`config.mk`:
```
export PLATFORM = asap7
export DESIGN_NAME = chksum_engine_arbiter_flat
export DESIGN_NICKNAME = d
export VERILOG_FILES = /design/src/rtl/chksum_engine_arbiter_if.sv /design/src/rtl/chksum_engine_arbiter.sv /design/src/flat_wrapper.sv
export SDC_FILE = /design/constraint.sdc
export NUM_CORES = 1
export LEC_CHECK = 0
export BUFFER_PORTS_ARGS = -buffer_cell BUFx2_ASAP7_75t_R
export CAP_MARGIN = 20
export CELL_PAD_IN_SITES_DETAIL_PLACEMENT = 1
export CELL_PAD_IN_SITES_GLOBAL_PLACEMENT = 1
export CORE_AREA = 1 1 33.5 33.7
export CORNER = TC
export DETAILED_ROUTE_END_ITERATION = 8
export DIE_AREA = 0 0 34.5 34.7
export PLACE_DENSITY = 0.51
export SLEW_MARGIN = 15
export SYNTH_ARGS = -nofsm -noshare
export SYNTH_HDL_FRONTEND = slang
export SYNTH_SLANG_ARGS = --single-unit
```
`constraint.sdc`:
```
# times in ps, capacitances in fF
create_clock -name clk -period 290 [get_ports clk]
set_input_delay 43.5 -clock clk [delete_from_list [all_inputs] [get_ports clk]]
set_output_delay 43.5 -clock clk [all_outputs]
set_load 0.5 [all_outputs]
```
`src/rtl/chksum_engine_arbiter_if.sv`:
```
// Requester-side and engine-side signal bundle of the checksum engine arbiter.
// slave = arbiter view, master = requesters plus engine (testbench) view.
interface chksum_engine_arbiter_if #(
  parameter int NUM_REQ    = 2,
  parameter int DATA_WIDTH = 256,
  parameter int KEEP_WIDTH = DATA_WIDTH / 8
);
  // Handshakes: a beat/command transfers on a rising clk edge where valid & ready are both 1.
  // valid never depends on ready; payload is held stable while valid is high and ready is low.
  logic [NUM_REQ-1:0]            req_cmd_valid;
  logic [NUM_REQ-1:0]            req_cmd_ready;
  logic [NUM_REQ-1:0]            req_cmd_csum_enable;
  logic [NUM_REQ*8-1:0]          req_cmd_csum_start;
  logic [NUM_REQ*8-1:0]          req_cmd_csum_offset;
  logic [NUM_REQ*16-1:0]         req_cmd_csum_init;
  logic [NUM_REQ*DATA_WIDTH-1:0] req_tdata;
  logic [NUM_REQ*KEEP_WIDTH-1:0] req_tkeep;
  logic [NUM_REQ-1:0]            req_tvalid;
  logic [NUM_REQ-1:0]            req_tlast;
  logic [NUM_REQ-1:0]            req_tready;
  logic [15:0]                   req_resp_csum;
  logic [NUM_REQ-1:0]            req_resp_valid;

  logic                          eng_cmd_valid;
  logic                          eng_cmd_ready;
  logic                          eng_cmd_csum_enable;
  logic [7:0]                    eng_cmd_csum_start;
  logic [7:0]                    eng_cmd_csum_offset;
  logic [15:0]                   eng_cmd_csum_init;
  logic [DATA_WIDTH-1:0]         eng_tdata;
  logic [KEEP_WIDTH-1:0]         eng_tkeep;
  logic                          eng_tvalid;
  logic                          eng_tlast;
  logic                          eng_tready;
  logic [15:0]                   eng_resp_csum;
  logic                          eng_resp_valid;
  logic                          resp_orphan_err;

  modport slave (
    input  req_cmd_valid, req_cmd_csum_enable, req_cmd_csum_start, req_cmd_csum_offset,
    input  req_cmd_csum_init, req_tdata, req_tkeep, req_tvalid, req_tlast,
    output req_cmd_ready, req_tready, req_resp_csum, req_resp_valid,
    output eng_cmd_valid, eng_cmd_csum_enable, eng_cmd_csum_start, eng_cmd_csum_offset,
    output eng_cmd_csum_init, eng_tdata, eng_tkeep, eng_tvalid, eng_tlast,
    input  eng_cmd_ready, eng_tready, eng_resp_csum, eng_resp_valid,
    output resp_orphan_err
  );

  modport master (
    output req_cmd_valid, req_cmd_csum_enable, req_cmd_csum_start, req_cmd_csum_offset,
    output req_cmd_csum_init, req_tdata, req_tkeep, req_tvalid, req_tlast,
    input  req_cmd_ready, req_tready, req_resp_csum, req_resp_valid,
    input  eng_cmd_valid, eng_cmd_csum_enable, eng_cmd_csum_start, eng_cmd_csum_offset,
    input  eng_cmd_csum_init, eng_tdata, eng_tkeep, eng_tvalid, eng_tlast,
    output eng_cmd_ready, eng_tready, eng_resp_csum, eng_resp_valid,
    input  resp_orphan_err
  );
endinterface

```
`src/rtl/chksum_engine_arbiter.sv`:
```
// Round-robin, packet-granular sharing of one checksum engine; an in-order tag FIFO routes results back.
// Optional CHKSUM_ARB_STATS_EN adds per-requester grant counters and a command stall counter.
module chksum_engine_arbiter #(
  parameter int NUM_REQ    = 2,
  parameter int DATA_WIDTH = 256,
  parameter int KEEP_WIDTH = DATA_WIDTH / 8,
  parameter int TAG_DEPTH  = 4,
  parameter int ID_W       = $clog2(NUM_REQ)
) (
  input  logic                   clk,
  input  logic                   rst_n,
  chksum_engine_arbiter_if.slave bus,
  output logic                   dbg_state
`ifdef CHKSUM_ARB_STATS_EN
  ,
  output logic [NUM_REQ*32-1:0]  grant_cnt,
  output logic [31:0]            stall_cnt
`endif
);
  localparam int PTR_W = $clog2(TAG_DEPTH);
  localparam int CNT_W = PTR_W + 1;

  typedef enum logic {ST_IDLE = 1'b0, ST_DATA = 1'b1} state_e;

  state_e           state_q, state_d;
  logic [ID_W-1:0]  rr_ptr_q, rr_ptr_d;
  logic [ID_W-1:0]  grant_reg_q, grant_reg_d;
  logic [ID_W-1:0]  tag_mem_q [TAG_DEPTH];
  logic [ID_W-1:0]  tag_mem_d [TAG_DEPTH];
  logic [PTR_W-1:0] wr_ptr_q, wr_ptr_d, rd_ptr_q, rd_ptr_d;
  logic [CNT_W-1:0] count_q, count_d;
  logic             orphan_q, orphan_d;

  logic [ID_W-1:0]  grant;
  logic             grant_found;
  logic             fifo_empty, fifo_full, pop, push, cmd_blocked, last_beat;

  assign dbg_state           = state_q;
  assign fifo_empty          = (count_q == '0);
  assign fifo_full           = (count_q == CNT_W'(TAG_DEPTH));
  assign pop                 = bus.eng_resp_valid & ~fifo_empty;
  // A same-cycle pop frees a slot, so a full FIFO only blocks commands when nothing leaves.
  assign cmd_blocked         = fifo_full & ~pop;
  assign bus.resp_orphan_err = orphan_q;
  assign bus.req_resp_csum   = bus.eng_resp_csum;

  always_comb begin : grant_sel
    int idx;
    idx         = 0;
    grant       = '0;
    grant_found = 1'b0;
    for (int i = 0; i < NUM_REQ; i++) begin
      idx = int'(rr_ptr_q) + i;
      if (idx >= NUM_REQ) idx = idx - NUM_REQ;
      if (!grant_found && bus.req_cmd_valid[idx]) begin
        grant_found = 1'b1;
        grant       = ID_W'(idx);
      end
    end
  end

  always_comb begin : fsm_comb
    state_d                 = state_q;
    rr_ptr_d                = rr_ptr_q;
    grant_reg_d             = grant_reg_q;
    push                    = 1'b0;
    last_beat               = 1'b0;
    bus.req_cmd_ready       = '0;
    bus.req_tready          = '0;
    bus.eng_cmd_valid       = 1'b0;
    bus.eng_cmd_csum_enable = 1'b0;
    bus.eng_cmd_csum_start  = '0;
    bus.eng_cmd_csum_offset = '0;
    bus.eng_cmd_csum_init   = '0;
    bus.eng_tdata           = '0;
    bus.eng_tkeep           = '0;
    bus.eng_tvalid          = 1'b0;
    bus.eng_tlast           = 1'b0;
    case (state_q)
      ST_IDLE: begin
        if (grant_found) begin
          bus.eng_cmd_valid         = bus.req_cmd_valid[grant] & ~cmd_blocked;
          bus.req_cmd_ready[grant]  = bus.eng_cmd_ready & ~cmd_blocked;
          bus.eng_cmd_csum_enable   = bus.req_cmd_csum_enable[grant];
          bus.eng_cmd_csum_start    = bus.req_cmd_csum_start[int'(grant)*8 +: 8];
          bus.eng_cmd_csum_offset   = bus.req_cmd_csum_offset[int'(grant)*8 +: 8];
          bus.eng_cmd_csum_init     = bus.req_cmd_csum_init[int'(grant)*16 +: 16];
        end
        push = bus.eng_cmd_valid & bus.eng_cmd_ready;
        if (push) begin
          grant_reg_d = grant;
          state_d     = ST_DATA;
        end
      end
      ST_DATA: begin
        bus.eng_tdata                = bus.req_tdata[int'(grant_reg_q)*DATA_WIDTH +: DATA_WIDTH];
        bus.eng_tkeep                = bus.req_tkeep[int'(grant_reg_q)*KEEP_WIDTH +: KEEP_WIDTH];
        bus.eng_tvalid               = bus.req_tvalid[grant_reg_q];
        bus.eng_tlast                = bus.req_tlast[grant_reg_q];
        bus.req_tready[grant_reg_q]  = bus.eng_tready;
        last_beat = bus.eng_tvalid & bus.eng_tready & bus.eng_tlast;
        if (last_beat) begin
          rr_ptr_d = (grant_reg_q == ID_W'(NUM_REQ - 1)) ? '0 : grant_reg_q + ID_W'(1);
          state_d  = ST_IDLE;
        end
      end
      default: state_d = ST_IDLE;
    endcase
  end

  always_comb begin : tag_fifo_comb
    tag_mem_d          = tag_mem_q;
    wr_ptr_d           = wr_ptr_q;
    rd_ptr_d           = rd_ptr_q;
    count_d            = count_q;
    orphan_d           = orphan_q | (bus.eng_resp_valid & fifo_empty);
    bus.req_resp_valid = '0;
    if (push) begin
      tag_mem_d[wr_ptr_q] = grant;
      wr_ptr_d            = wr_ptr_q + PTR_W'(1);
    end
    if (pop) begin
      bus.req_resp_valid[tag_mem_q[rd_ptr_q]] = 1'b1;
      rd_ptr_d = rd_ptr_q + PTR_W'(1);
    end
    case ({push, pop})
      2'b10:   count_d = count_q + CNT_W'(1);
      2'b01:   count_d = count_q - CNT_W'(1);
      default: count_d = count_q;
    endcase
  end

  always_ff @(posedge clk) begin
    if (!rst_n) begin
      state_q     <= ST_IDLE;
      rr_ptr_q    <= '0;
      grant_reg_q <= '0;
      wr_ptr_q    <= '0;
      rd_ptr_q    <= '0;
      count_q     <= '0;
      orphan_q    <= 1'b0;
      for (int i = 0; i < TAG_DEPTH; i++) tag_mem_q[i] <= '0;
    end else begin
      state_q     <= state_d;
      rr_ptr_q    <= rr_ptr_d;
      grant_reg_q <= grant_reg_d;
      wr_ptr_q    <= wr_ptr_d;
      rd_ptr_q    <= rd_ptr_d;
      count_q     <= count_d;
      orphan_q    <= orphan_d;
      tag_mem_q   <= tag_mem_d;
    end
  end

`ifdef CHKSUM_ARB_STATS_EN
  logic [31:0] grant_cnt_q [NUM_REQ];
  logic [31:0] grant_cnt_d [NUM_REQ];
  logic [31:0] stall_cnt_q, stall_cnt_d;

  always_comb begin : stats_comb
    grant_cnt_d = grant_cnt_q;
    stall_cnt_d = stall_cnt_q;
    if (last_beat) grant_cnt_d[grant_reg_q] = grant_cnt_q[grant_reg_q] + 32'd1;
    if (state_q == ST_IDLE && |bus.req_cmd_valid && (cmd_blocked || !bus.eng_cmd_ready))
      stall_cnt_d = stall_cnt_q + 32'd1;
  end

  always_ff @(posedge clk) begin
    if (!rst_n) begin
      stall_cnt_q <= '0;
      for (int i = 0; i < NUM_REQ; i++) grant_cnt_q[i] <= '0;
    end else begin
      stall_cnt_q <= stall_cnt_d;
      grant_cnt_q <= grant_cnt_d;
    end
  end

  for (genvar gi = 0; gi < NUM_REQ; gi++) begin : g_grant_cnt
    assign grant_cnt[gi*32 +: 32] = grant_cnt_q[gi];
  end
  assign stall_cnt = stall_cnt_q;
`endif
endmodule

```
`src/flat_wrapper.sv`:
```
// flat-port wrapper written by rule: the top's interface ports become plain ports
module chksum_engine_arbiter_flat 
#(
  parameter int NUM_REQ    = 2,
  parameter int DATA_WIDTH = 256,
  parameter int KEEP_WIDTH = DATA_WIDTH / 8,
  parameter int TAG_DEPTH  = 4,
  parameter int ID_W       = $clog2(NUM_REQ)
)
  (clk, rst_n, dbg_state, bus_req_cmd_valid, bus_req_cmd_csum_enable, bus_req_cmd_csum_start, bus_req_cmd_csum_offset, bus_req_cmd_csum_init, bus_req_tdata, bus_req_tkeep, bus_req_tvalid, bus_req_tlast, bus_req_cmd_ready, bus_req_tready, bus_req_resp_csum, bus_req_resp_valid, bus_eng_cmd_valid, bus_eng_cmd_csum_enable, bus_eng_cmd_csum_start, bus_eng_cmd_csum_offset, bus_eng_cmd_csum_init, bus_eng_tdata, bus_eng_tkeep, bus_eng_tvalid, bus_eng_tlast, bus_eng_cmd_ready, bus_eng_tready, bus_eng_resp_csum, bus_eng_resp_valid, bus_resp_orphan_err);
  chksum_engine_arbiter_if #(.NUM_REQ(NUM_REQ), .DATA_WIDTH(DATA_WIDTH), .KEEP_WIDTH(KEEP_WIDTH)) bus_i ();
  input  logic clk;
  input  logic rst_n;
  output logic dbg_state;
  input wire logic [$bits(bus_i.req_cmd_valid)-1:0] bus_req_cmd_valid;
  input wire logic [$bits(bus_i.req_cmd_csum_enable)-1:0] bus_req_cmd_csum_enable;
  input wire logic [$bits(bus_i.req_cmd_csum_start)-1:0] bus_req_cmd_csum_start;
  input wire logic [$bits(bus_i.req_cmd_csum_offset)-1:0] bus_req_cmd_csum_offset;
  input wire logic [$bits(bus_i.req_cmd_csum_init)-1:0] bus_req_cmd_csum_init;
  input wire logic [$bits(bus_i.req_tdata)-1:0] bus_req_tdata;
  input wire logic [$bits(bus_i.req_tkeep)-1:0] bus_req_tkeep;
  input wire logic [$bits(bus_i.req_tvalid)-1:0] bus_req_tvalid;
  input wire logic [$bits(bus_i.req_tlast)-1:0] bus_req_tlast;
  output wire logic [$bits(bus_i.req_cmd_ready)-1:0] bus_req_cmd_ready;
  output wire logic [$bits(bus_i.req_tready)-1:0] bus_req_tready;
  output wire logic [$bits(bus_i.req_resp_csum)-1:0] bus_req_resp_csum;
  output wire logic [$bits(bus_i.req_resp_valid)-1:0] bus_req_resp_valid;
  output wire logic [$bits(bus_i.eng_cmd_valid)-1:0] bus_eng_cmd_valid;
  output wire logic [$bits(bus_i.eng_cmd_csum_enable)-1:0] bus_eng_cmd_csum_enable;
  output wire logic [$bits(bus_i.eng_cmd_csum_start)-1:0] bus_eng_cmd_csum_start;
  output wire logic [$bits(bus_i.eng_cmd_csum_offset)-1:0] bus_eng_cmd_csum_offset;
  output wire logic [$bits(bus_i.eng_cmd_csum_init)-1:0] bus_eng_cmd_csum_init;
  output wire logic [$bits(bus_i.eng_tdata)-1:0] bus_eng_tdata;
  output wire logic [$bits(bus_i.eng_tkeep)-1:0] bus_eng_tkeep;
  output wire logic [$bits(bus_i.eng_tvalid)-1:0] bus_eng_tvalid;
  output wire logic [$bits(bus_i.eng_tlast)-1:0] bus_eng_tlast;
  input wire logic [$bits(bus_i.eng_cmd_ready)-1:0] bus_eng_cmd_ready;
  input wire logic [$bits(bus_i.eng_tready)-1:0] bus_eng_tready;
  input wire logic [$bits(bus_i.eng_resp_csum)-1:0] bus_eng_resp_csum;
  input wire logic [$bits(bus_i.eng_resp_valid)-1:0] bus_eng_resp_valid;
  output wire logic [$bits(bus_i.resp_orphan_err)-1:0] bus_resp_orphan_err;
  assign bus_i.req_cmd_valid = bus_req_cmd_valid;
  assign bus_i.req_cmd_csum_enable = bus_req_cmd_csum_enable;
  assign bus_i.req_cmd_csum_start = bus_req_cmd_csum_start;
  assign bus_i.req_cmd_csum_offset = bus_req_cmd_csum_offset;
  assign bus_i.req_cmd_csum_init = bus_req_cmd_csum_init;
  assign bus_i.req_tdata = bus_req_tdata;
  assign bus_i.req_tkeep = bus_req_tkeep;
  assign bus_i.req_tvalid = bus_req_tvalid;
  assign bus_i.req_tlast = bus_req_tlast;
  assign bus_req_cmd_ready = bus_i.req_cmd_ready;
  assign bus_req_tready = bus_i.req_tready;
  assign bus_req_resp_csum = bus_i.req_resp_csum;
  assign bus_req_resp_valid = bus_i.req_resp_valid;
  assign bus_eng_cmd_valid = bus_i.eng_cmd_valid;
  assign bus_eng_cmd_csum_enable = bus_i.eng_cmd_csum_enable;
  assign bus_eng_cmd_csum_start = bus_i.eng_cmd_csum_start;
  assign bus_eng_cmd_csum_offset = bus_i.eng_cmd_csum_offset;
  assign bus_eng_cmd_csum_init = bus_i.eng_cmd_csum_init;
  assign bus_eng_tdata = bus_i.eng_tdata;
  assign bus_eng_tkeep = bus_i.eng_tkeep;
  assign bus_eng_tvalid = bus_i.eng_tvalid;
  assign bus_eng_tlast = bus_i.eng_tlast;
  assign bus_i.eng_cmd_ready = bus_eng_cmd_ready;
  assign bus_i.eng_tready = bus_eng_tready;
  assign bus_i.eng_resp_csum = bus_eng_resp_csum;
  assign bus_i.eng_resp_valid = bus_eng_resp_valid;
  assign bus_resp_orphan_err = bus_i.resp_orphan_err;
  chksum_engine_arbiter #(.NUM_REQ(NUM_REQ), .DATA_WIDTH(DATA_WIDTH), .KEEP_WIDTH(KEEP_WIDTH), .TAG_DEPTH(TAG_DEPTH), .ID_W(ID_W)) u_core (.clk(clk), .rst_n(rst_n), .bus(bus_i), .dbg_state(dbg_state));
endmodule
```
==> results of run 1 <==
[per-layer routing]
metal,global-route usage (%),vias to the layer above
M3,12.2,1238
M7,0,-
M1,-,5706
M2,16.0,7302
M6,0.230,8
M5,6.22,22
M4,6.35,551
[sequential cells by signal, summed over array words and instances (netlist names)]
signal	flops
u_core.rr_ptr_q	1
u_core.wr_ptr_q	2
u_core.dbg_state	1
u_core.tag_mem_q	4
u_core.bus.resp_orphan_err	1
u_core.grant_reg_q	1
u_core.rd_ptr_q	2
u_core.count_q	3
[worst max-delay path: stages, from the launching register on]
cell and delay, ps:
DFFHQNx3 76, BUFx6f 32, BUFx12f 34, AND2x2 23, AO21x1 21, AND2x2 22
BUFx2 21
[cell usage in the layout, fill, tap and decap left out, types with 3 or more instances in the layout]
cell type,instances
BUFx16f,4
OR3x1,3
OA21x2,45
BUFx12f,22
AND3x1,10
BUFx3,66
AND2x2,590
NOR2x1,5
OA211x2,5
BUFx4f,7
INVx1,14
AND2x4,63
DFFHQNx1,14
AO21x1,295
BUFx8,3
BUFx24,3
NAND2x1,5
BUFx10,3
BUFx2,926
BUFx6f,34
AOI21x1,7
[through the flow]
step	hold slack, ps	instances
3_5_place_dp	73.4	2413
6_report	37.4	2439
4_1_cts	38.3	2432
2_1_floorplan	45.4	1195
5_1_grt	39.1	2439
3_3_place_gp	72.6	2413
[area by class of cell]
| type | instances | area [um2] |
|---|---|---|
| Fill cell | 5634 | 853 |
| Multi-Input combinational cell | 1039 | 96.0 |
| Timing Repair Buffer | 1064 | 87.6 |
| Tap cell | 301 | 8.78 |
| Sequential cell | 15 | 4.40 |
| Clock buffer | 4 | 0.962 |
| Inverter | 16 | 0.889 |
[what timing repair did]
| action | 4_1_cts | 5_1_grt |
|---|---|---|
| cloned | 13 | 6 |
| pin swaps | 30 | 41 |
| endpoints found under the setup margin | 327 | 327 |
| setup buffers | 2 | 1 |
| gates resized for setup | 113 | 87 |
[kinds of logic (layout without fill, tap and decap cells)]
| logic type | after synthesis | after routing | share of synthesized area (%) |
|---|---|---|---|
| buffers and inverters | 141 | 1084 | 9.21 |
| flip-flops | 15 | 15 | 4.11 |
| XOR/XNOR | 3 | 3 | 0.465 |
| AO/OA/AOI/OAI | 354 | 354 | 30.1 |
| AND/OR/NAND/NOR | 682 | 682 | 56.1 |
[power by group through the flow]
| stage | logic, uW | clock network (uW) | registers [uW] |
|---|---|---|---|
| after floorplan | 369 | 0 | 70.3 |
| after global placement | 689 | 0 | 71.8 |
| after detailed placement | 688 | 0 | 71.8 |
| after CTS | 721 | 96.9 | 70.0 |
| after global routing | 771 | 99.5 | 70.1 |
| final | 732 | 95.0 | 69.9 |
[path summary, 6_finish.rpt]
kind                             from  slack [ps]                   to
setup / recovery   u_core.grant_reg_q         -50   bus_eng_tdata[172]
hold / removal                  rst_n          37   u_core.rd_ptr_q[0]
setup reg to reg   u_core.grant_reg_q          31      u_core.rr_ptr_q
hold reg to reg   u_core.tag_mem_q[3]          73  u_core.tag_mem_q[3]
==> flow_summary.toml, run 1 <==
[place]
pre_cts_ws_ps = -7.05
postPlaceCellArea_um2 = 186
dp_hpwl_um = 7460
gp_congestion = 0.608
port_buffers = 984

[final_layout]
design_area_um2 = 199
layout-drive-gt1-share_pct = 83.2
nets = 2808
area_growth_pct = 86.5
finalCoreUtilization_pct = 18.9
n_antenna_cell = 0

[die]
ios = 1017
dieArea_um2 = 1200
chipWidth_um = 34.5
rows = 120
fp.coreArea_um2 = 1050
fp.dieH_um = 34.7
start_util_pct = 10.1

[clock_tree]
numClockSinks = 15
cts_buffers = 3
clk_pin_slew_ps = 15
cts.path.max_buffers = 2
clkLatencyLatePin_ps = 45
root_buffer = "BUFx8"
cts_tree = "built"
cts_max_level = 1
cts_hold_buf = 0

[timing]
post-route-period-util_pct = 117
worst_pin_slew_ps = 82.2
finalMaxSlewViolations = 0
fmax_mhz = 2950
period_needed_ps = 340
finalHoldViolCount = 0
skew_ps = 1.66
max_slew_margin_pct = 74.3
setup_viol = 322
timing.setup.tns_ps = -11809
rsz0062_at_grt = "true"
fin_ws_ps = -49.5

[pwr]
sequentialPowerShare_pct = 7.8
ir_drop_mv = 2.03
p_total_uw = 897
pwr_density_cell_nw_per_um2 = 4510
p_int_uw = 608
leakagePower_uw = 0.223
p_sw_uw = 288
combPwrFrac_pct = 81.6
switching_share_pct = 32.1
p_clk_share_pct = 10.6

[route]
viasPerCell = 6.08
first_pass_iters = 4
drt-m2-wl_um = 3070
wl_um = 8650
vias = 14827
drtAntennaViolNets = 0
drtIter0Drc = 196
wl_per_cell_um = 3.55
drc = 0
dr_wl_m3_um = 2930
wl_m4_um = 1410

[logic_synthesis]
synth_cells = 1195
yosys_warnings = 1
yosysMostFrequentCell = "AND2x2"
ys_types = 21
synthesis.area_um2 = 107
ys_top_cells_by_area = "AND2x2 (54%), AO21x1 (24%), BUFx2 (8.6%)"
synth_common_cells = "AND2x2 (653), AO21x1 (295), BUFx2 (125)"
synth_flop_cell = "DFFHQNx1"
synth_fp_nets = 1864
synthArstFlopShare_pct = 0
syn_area_per_cell_um2 = 0.0891
synth-seq-cells = 15
yosys.area.top_type = "AND2x2"
yosysTopAreaCellShare_pct = 53.6
synth_seq_area_share_pct = 4.11

[setup_path]
cp.required_ps = 247
crit_type = "reg2out"
cp.arrival_ps = 296
startpoint_type = "flop"
worstSetupEndpointType = "output pin"
rr_worst_depth = 6
cp_max_fo = 17

[worst_hold_path]
whs_path_depth = 2
hp-class = "in2reg"

[global_route]
grt_remaining_overflow = 0
grt_first_pass_wirelength_um = 11200
grt_max_degree = 48
grt_pass1_vias = 14618
grt_use_total_pct = 8.10

[run]
drv_cap = 0

[run_status]
outcome = "complete, but fails checks"
failed_checks = "negative setup slack"
Note: power is estimated with default switching activity, not from simulation.
==> run 2: changes to the inputs <==
CTS_BUF_LIST = BUFx4_ASAP7_75t_R BUFx8_ASAP7_75t_R   (was default)
==> run 2 against run 1 <==
Net effect: the flow still finishes with violations (negative setup slack); flip-flop and latch count did not move; combinational power barely moved; sequential share of layout area barely moved; first-iteration DRC count fell by 5.6%; cell count did not move; non-clock buffer count did not move; via count rose by 0.36%; routed wire length barely moved; clock skew fell by 0.11 ps; critical path type unchanged; largest power group unchanged.
==> flow_summary.toml, run 2 (synthesized netlist as in run 1, its figures left out) <==
[run_status]
failed_checks = "negative setup slack"
outcome = "complete, but fails checks"

[setup_path]
cp_max_fo = 17
cp.required_ps = 247
startpoint_type = "flop"
cp.arrival_ps = 297
crit_top_cell = "AND2x2"
path_cells = "BUFx6f, BUFx12f, AND2x2, AO21x1, AND2x2, BUFx2"
worstSetupEndpointType = "output pin"
slowest_stage = "DFFHQNx3"
slowest_delay_ps = 76
crit_type = "reg2out"

[route]
wl_per_cell_um = 3.55
wl_um = 8650
vias = 14880
drc = 0
viasPerCell = 6.10
first_pass_iters = 4
drtAntennaViolNets = 0
drtIter0Drc = 185

[clock_tree]
clk_pin_slew_ps = 15
cts_buffers = 3
clkLatencyLatePin_ps = 45
cts_max_level = 1
numClockSinks = 15
cts.path.max_buffers = 2
root_buffer = "BUFx8"
cts_hold_buf = 0
cts_tree = "built"

[die]
fp.dieH_um = 34.7
rows = 120
dieArea_um2 = 1200
chipWidth_um = 34.5
ios = 1017
fp.coreArea_um2 = 1050
start_util_pct = 10.1

[timing]
post-route-period-util_pct = 117
finalHoldViolCount = 0
worst_pin_slew_ps = 82.1
max_slew_margin_pct = 74.3
rsz0062_at_grt = "true"
fin_ws_ps = -50.7
fmax_mhz = 2940
skew_ps = 1.55
setup_viol = 324
fin_hold_ws_ps = 37.0
period_needed_ps = 341
finalMaxSlewViolations = 0

[global_route]
grt_remaining_overflow = 0
grt_pass1_vias = 14614
grt_max_degree = 48
grt_use_total_pct = 8.10
grt_first_pass_wirelength_um = 11200

[place]
port_buffers = 984
gp_congestion = 0.608
dp_hpwl_um = 7460

[final_layout]
largest_register = "u_core.tag_mem_q"
final_common_cell = "BUFx2"
final_cell_mix = "BUFx2 (926), AND2x2 (590), AO21x1 (295)"
area_growth_pct = 86.2
finalCoreUtilization_pct = 18.9
largest_reg_flops = 4
nets = 2808
n_antenna_cell = 0
layout-drive-gt1-share_pct = 83.2
reg_top3 = "u_core.tag_mem_q: 4 flops, u_core.count_q: 3 flops"

[pwr]
ir_drop_mv = 2.01
leakagePower_uw = 0.222
pwr_density_cell_nw_per_um2 = 4360

[worst_hold_path]
hp-class = "in2reg"

[run]
drv_cap = 0
run 2: cell count changes in the layout (fill, tap and decap cells not counted), sizes merged:
cell  before   now
BUF     1068  1067
INV       16    17
run 2: layout make-up:
type                       count  area [um2]
timing repair buffer        1064        87.6
fill                        5633         853
clock buffer                   3       0.525
clock inverter                 1      0.0875
tap                          301        8.78
multi-input combinational   1039        96.0
sequential                    15        4.40
inverter                      16       0.889
run 2: worst paths after layout:
kind | from | end | slack [ps] | cells after the start
setup / recovery | u_core.grant_reg_q | bus_eng_tdata[172] | -51 | 6
hold / removal | rst_n | u_core.rd_ptr_q[0] | 37 | 2
setup reg to reg | u_core.grant_reg_q | u_core.rr_ptr_q | 31 | 6
hold reg to reg | u_core.tag_mem_q[3] | u_core.tag_mem_q[3] | 73 | 2
run 2: timing repair:
item / CTS / global route
setup buffers: 2 / 1
cloned: 13 / 6
setup endpoints to repair: 327 / 327
resized for setup: 113 / 87
pin swaps: 30 / 41
endpoints found under the hold margin: 0 / 0
run 2: worst max-delay path, delay by kind of cell, from the launching register on:
kind | cells | cell delay, ps
buf+inv | 3 | 87
flops | 1 | 76
compound gates | 1 | 21
simple gates | 2 | 46
run 2: per-stage QoR:
step	worst slack (ps)	power, uW	instances	instance area [um2]	setup TNS, ps
global placement	-9.84	761	2413	186	-109
floorplan	55.6	440	1195	107	0
detailed placement	-7.05	759	2413	186	-48.7
finish	-50.7	864	2439	198	-11935
global route	-64.0	908	2439	198	-16118
CTS	-49.5	855	2432	193	-12385
run 2: where the power goes:
part	switching [uW]	internal, uW
clock	25.6	36.9
sequential	3.78	66.1
combinational	259	473
run 2: layer usage:
metal | wire, um | part of all wire [%] | GRT usage, %
M7 | 0 | 0 | 0
M6 | 25 | 0.29 | 0.230
M5 | 1210 | 14 | 6.23
M4 | 1420 | 16 | 6.35
M3 | 2930 | 34 | 12.2
M2 | 3070 | 35 | 16.0
==> run 3: changes to the inputs <==
CORE_AREA = 1 1 34.1 34.3   (was 1 1 33.5 33.7)
DIE_AREA = 0 0 35.1 35.3   (was 0 0 34.5 34.7)
SKIP_CTS_REPAIR_TIMING = 1   (was default)
clock period = 280 ps   (was 290 ps; I/O delays follow)
==> run 3 against run 2 <==
Net effect: the flow still finishes with violations (negative setup slack); register-to-register slack worse by 47 ps; routed wire length up 3.3%; power down 0.31%; hold slack worse by 1.9 ps; non-clock buffer count increased by 2; critical endpoint is now bus_eng_tdata[55]; largest cell class unchanged.
==> flow_summary.toml, run 3 (synthesized netlist as in run 1, its figures left out) <==
[route]
drc = 0
vias = 14853
viasPerCell = 6.07
wl_per_cell_um = 3.65
first_pass_iters = 4
drtIter0Drc = 151
wl_um = 8940
drtAntennaViolNets = 0

[die]
fp.dieH_um = 35.3
chipWidth_um = 35.1
fp.coreArea_um2 = 1100
dieArea_um2 = 1240
rows = 123
start_util_pct = 9.70
ios = 1017

[setup_path]
cp.required_ps = 238
cp_max_fo = 20
cp.arrival_ps = 304
startpoint_type = "flop"
cp-startpoint = "u_core.grant_reg_q"
crit_type = "reg2out"
reg2reg_from = "u_core.grant_reg_q"
worstSetupEndpointType = "output pin"

[pwr]
leakagePower_uw = 0.206
p_total_uw = 861
ir_drop_mv = 1.24
pwr_density_cell_nw_per_um2 = 4490

[place]
dp_hpwl_um = 7940
pre_cts_ws_ps = -20.2
port_buffers = 984
gp_congestion = 0.602
postPlaceCellArea_um2 = 186

[global_route]
grt_first_pass_wirelength_um = 11400
grt_remaining_overflow = 0
grt_use_total_pct = 8.03
grt_max_degree = 37
grt_pass1_vias = 14557

[run]
drv_cap = 0

[timing]
finalHoldViolCount = 0
rsz0062_at_grt = "true"
setup_viol = 330
finalMaxSlewViolations = 0
fin_ws_ps = -66.1
fmax_mhz = 2890
post-route-period-util_pct = 124
skew_ps = 2.02
worst_pin_slew_ps = 63.8
period_needed_ps = 346
max_slew_margin_pct = 80.1

[final_layout]
largest_register = "u_core.tag_mem_q"
largest_reg_flops = 4
final_cell_mix = "BUFx2 (973), AND2x2 (646), AO21x1 (295)"
final_common_cell = "BUFx2"
seqCellArea_um2 = 4.40
n_antenna_cell = 0
area_growth_pct = 80.0
multi_input_area_um2 = 92.7
design_area_um2 = 192
fillers = 5816
nets = 2810
reg_top3 = "u_core.tag_mem_q: 4 flops, u_core.count_q: 3 flops"
layout-drive-gt1-share_pct = 83.2

[run_status]
outcome = "complete, but fails checks"
failed_checks = "negative setup slack"

[clock_tree]
cts_buffers = 3
clkLatencyLatePin_ps = 46
numClockSinks = 15
cts_tree = "built"
clk_pin_slew_ps = 15
cts.path.max_buffers = 2
cts_max_level = 1
root_buffer = "BUFx8"

[worst_hold_path]
hp-start = "rst_n"
hp-class = "in2reg"
[run 3: worst max-delay path: stages (launching register included)]
cell and delay, ps:
DFFHQNx3 73, BUFx6f 30, BUFx12f 22, BUFx6f 32, AND2x2 25, AO21x1 22
AND2x2 20, BUFx2 19
[run 3: metrics by stage]
stage / utilization (%) / setup TNS, ps / hold slack, ps / cells
after global routing: 17.5 / -19422 / 36.0 / 2448
after detailed placement: 16.9 / -967 / 73.1 / 2425
after global placement: 16.9 / -907 / 72.8 / 2425
final: 17.5 / -15075 / 35.1 / 2448
after CTS: 17.0 / -16338 / 33.2 / 2429
after floorplan: - / 0 / 43.9 / 1195
[run 3: routing by layer]
metal	track usage (%)	vias up	wire length, um
M1	-	5710	-
M2	14.6	7180	2980
M3	12.7	1386	3180
M4	7.33	541	1600
M5	5.64	20	1130
M6	0.430	16	48
M7	0	-	1
[run 3: worst paths after layout]
kind         cells after the start  slack, ps                   to
min                              2         35    u_core.count_q[2]
max                              7        -66    bus_eng_tdata[55]
max reg2reg                      8        -16     u_core.dbg_state
min reg2reg                      2         73  u_core.tag_mem_q[0]
[run 3: final cells by class]
type / instances / area share (%)
multi-input cells: 1039 / 48.4
repair buffers: 1066 / 43.9
well taps: 308 / 4.69
flip-flops and latches: 15 / 2.30
inverters: 16 / 0.441
clock buffers: 3 / 0.274
clock inverters: 1 / 0.0304
[run 3: report_power, final]
part,internal [uW],switching (uW),total (uW)
sequential,68.5,4.14,72.6
clock,37.3,25.9,63.2
combinational,464,261,726
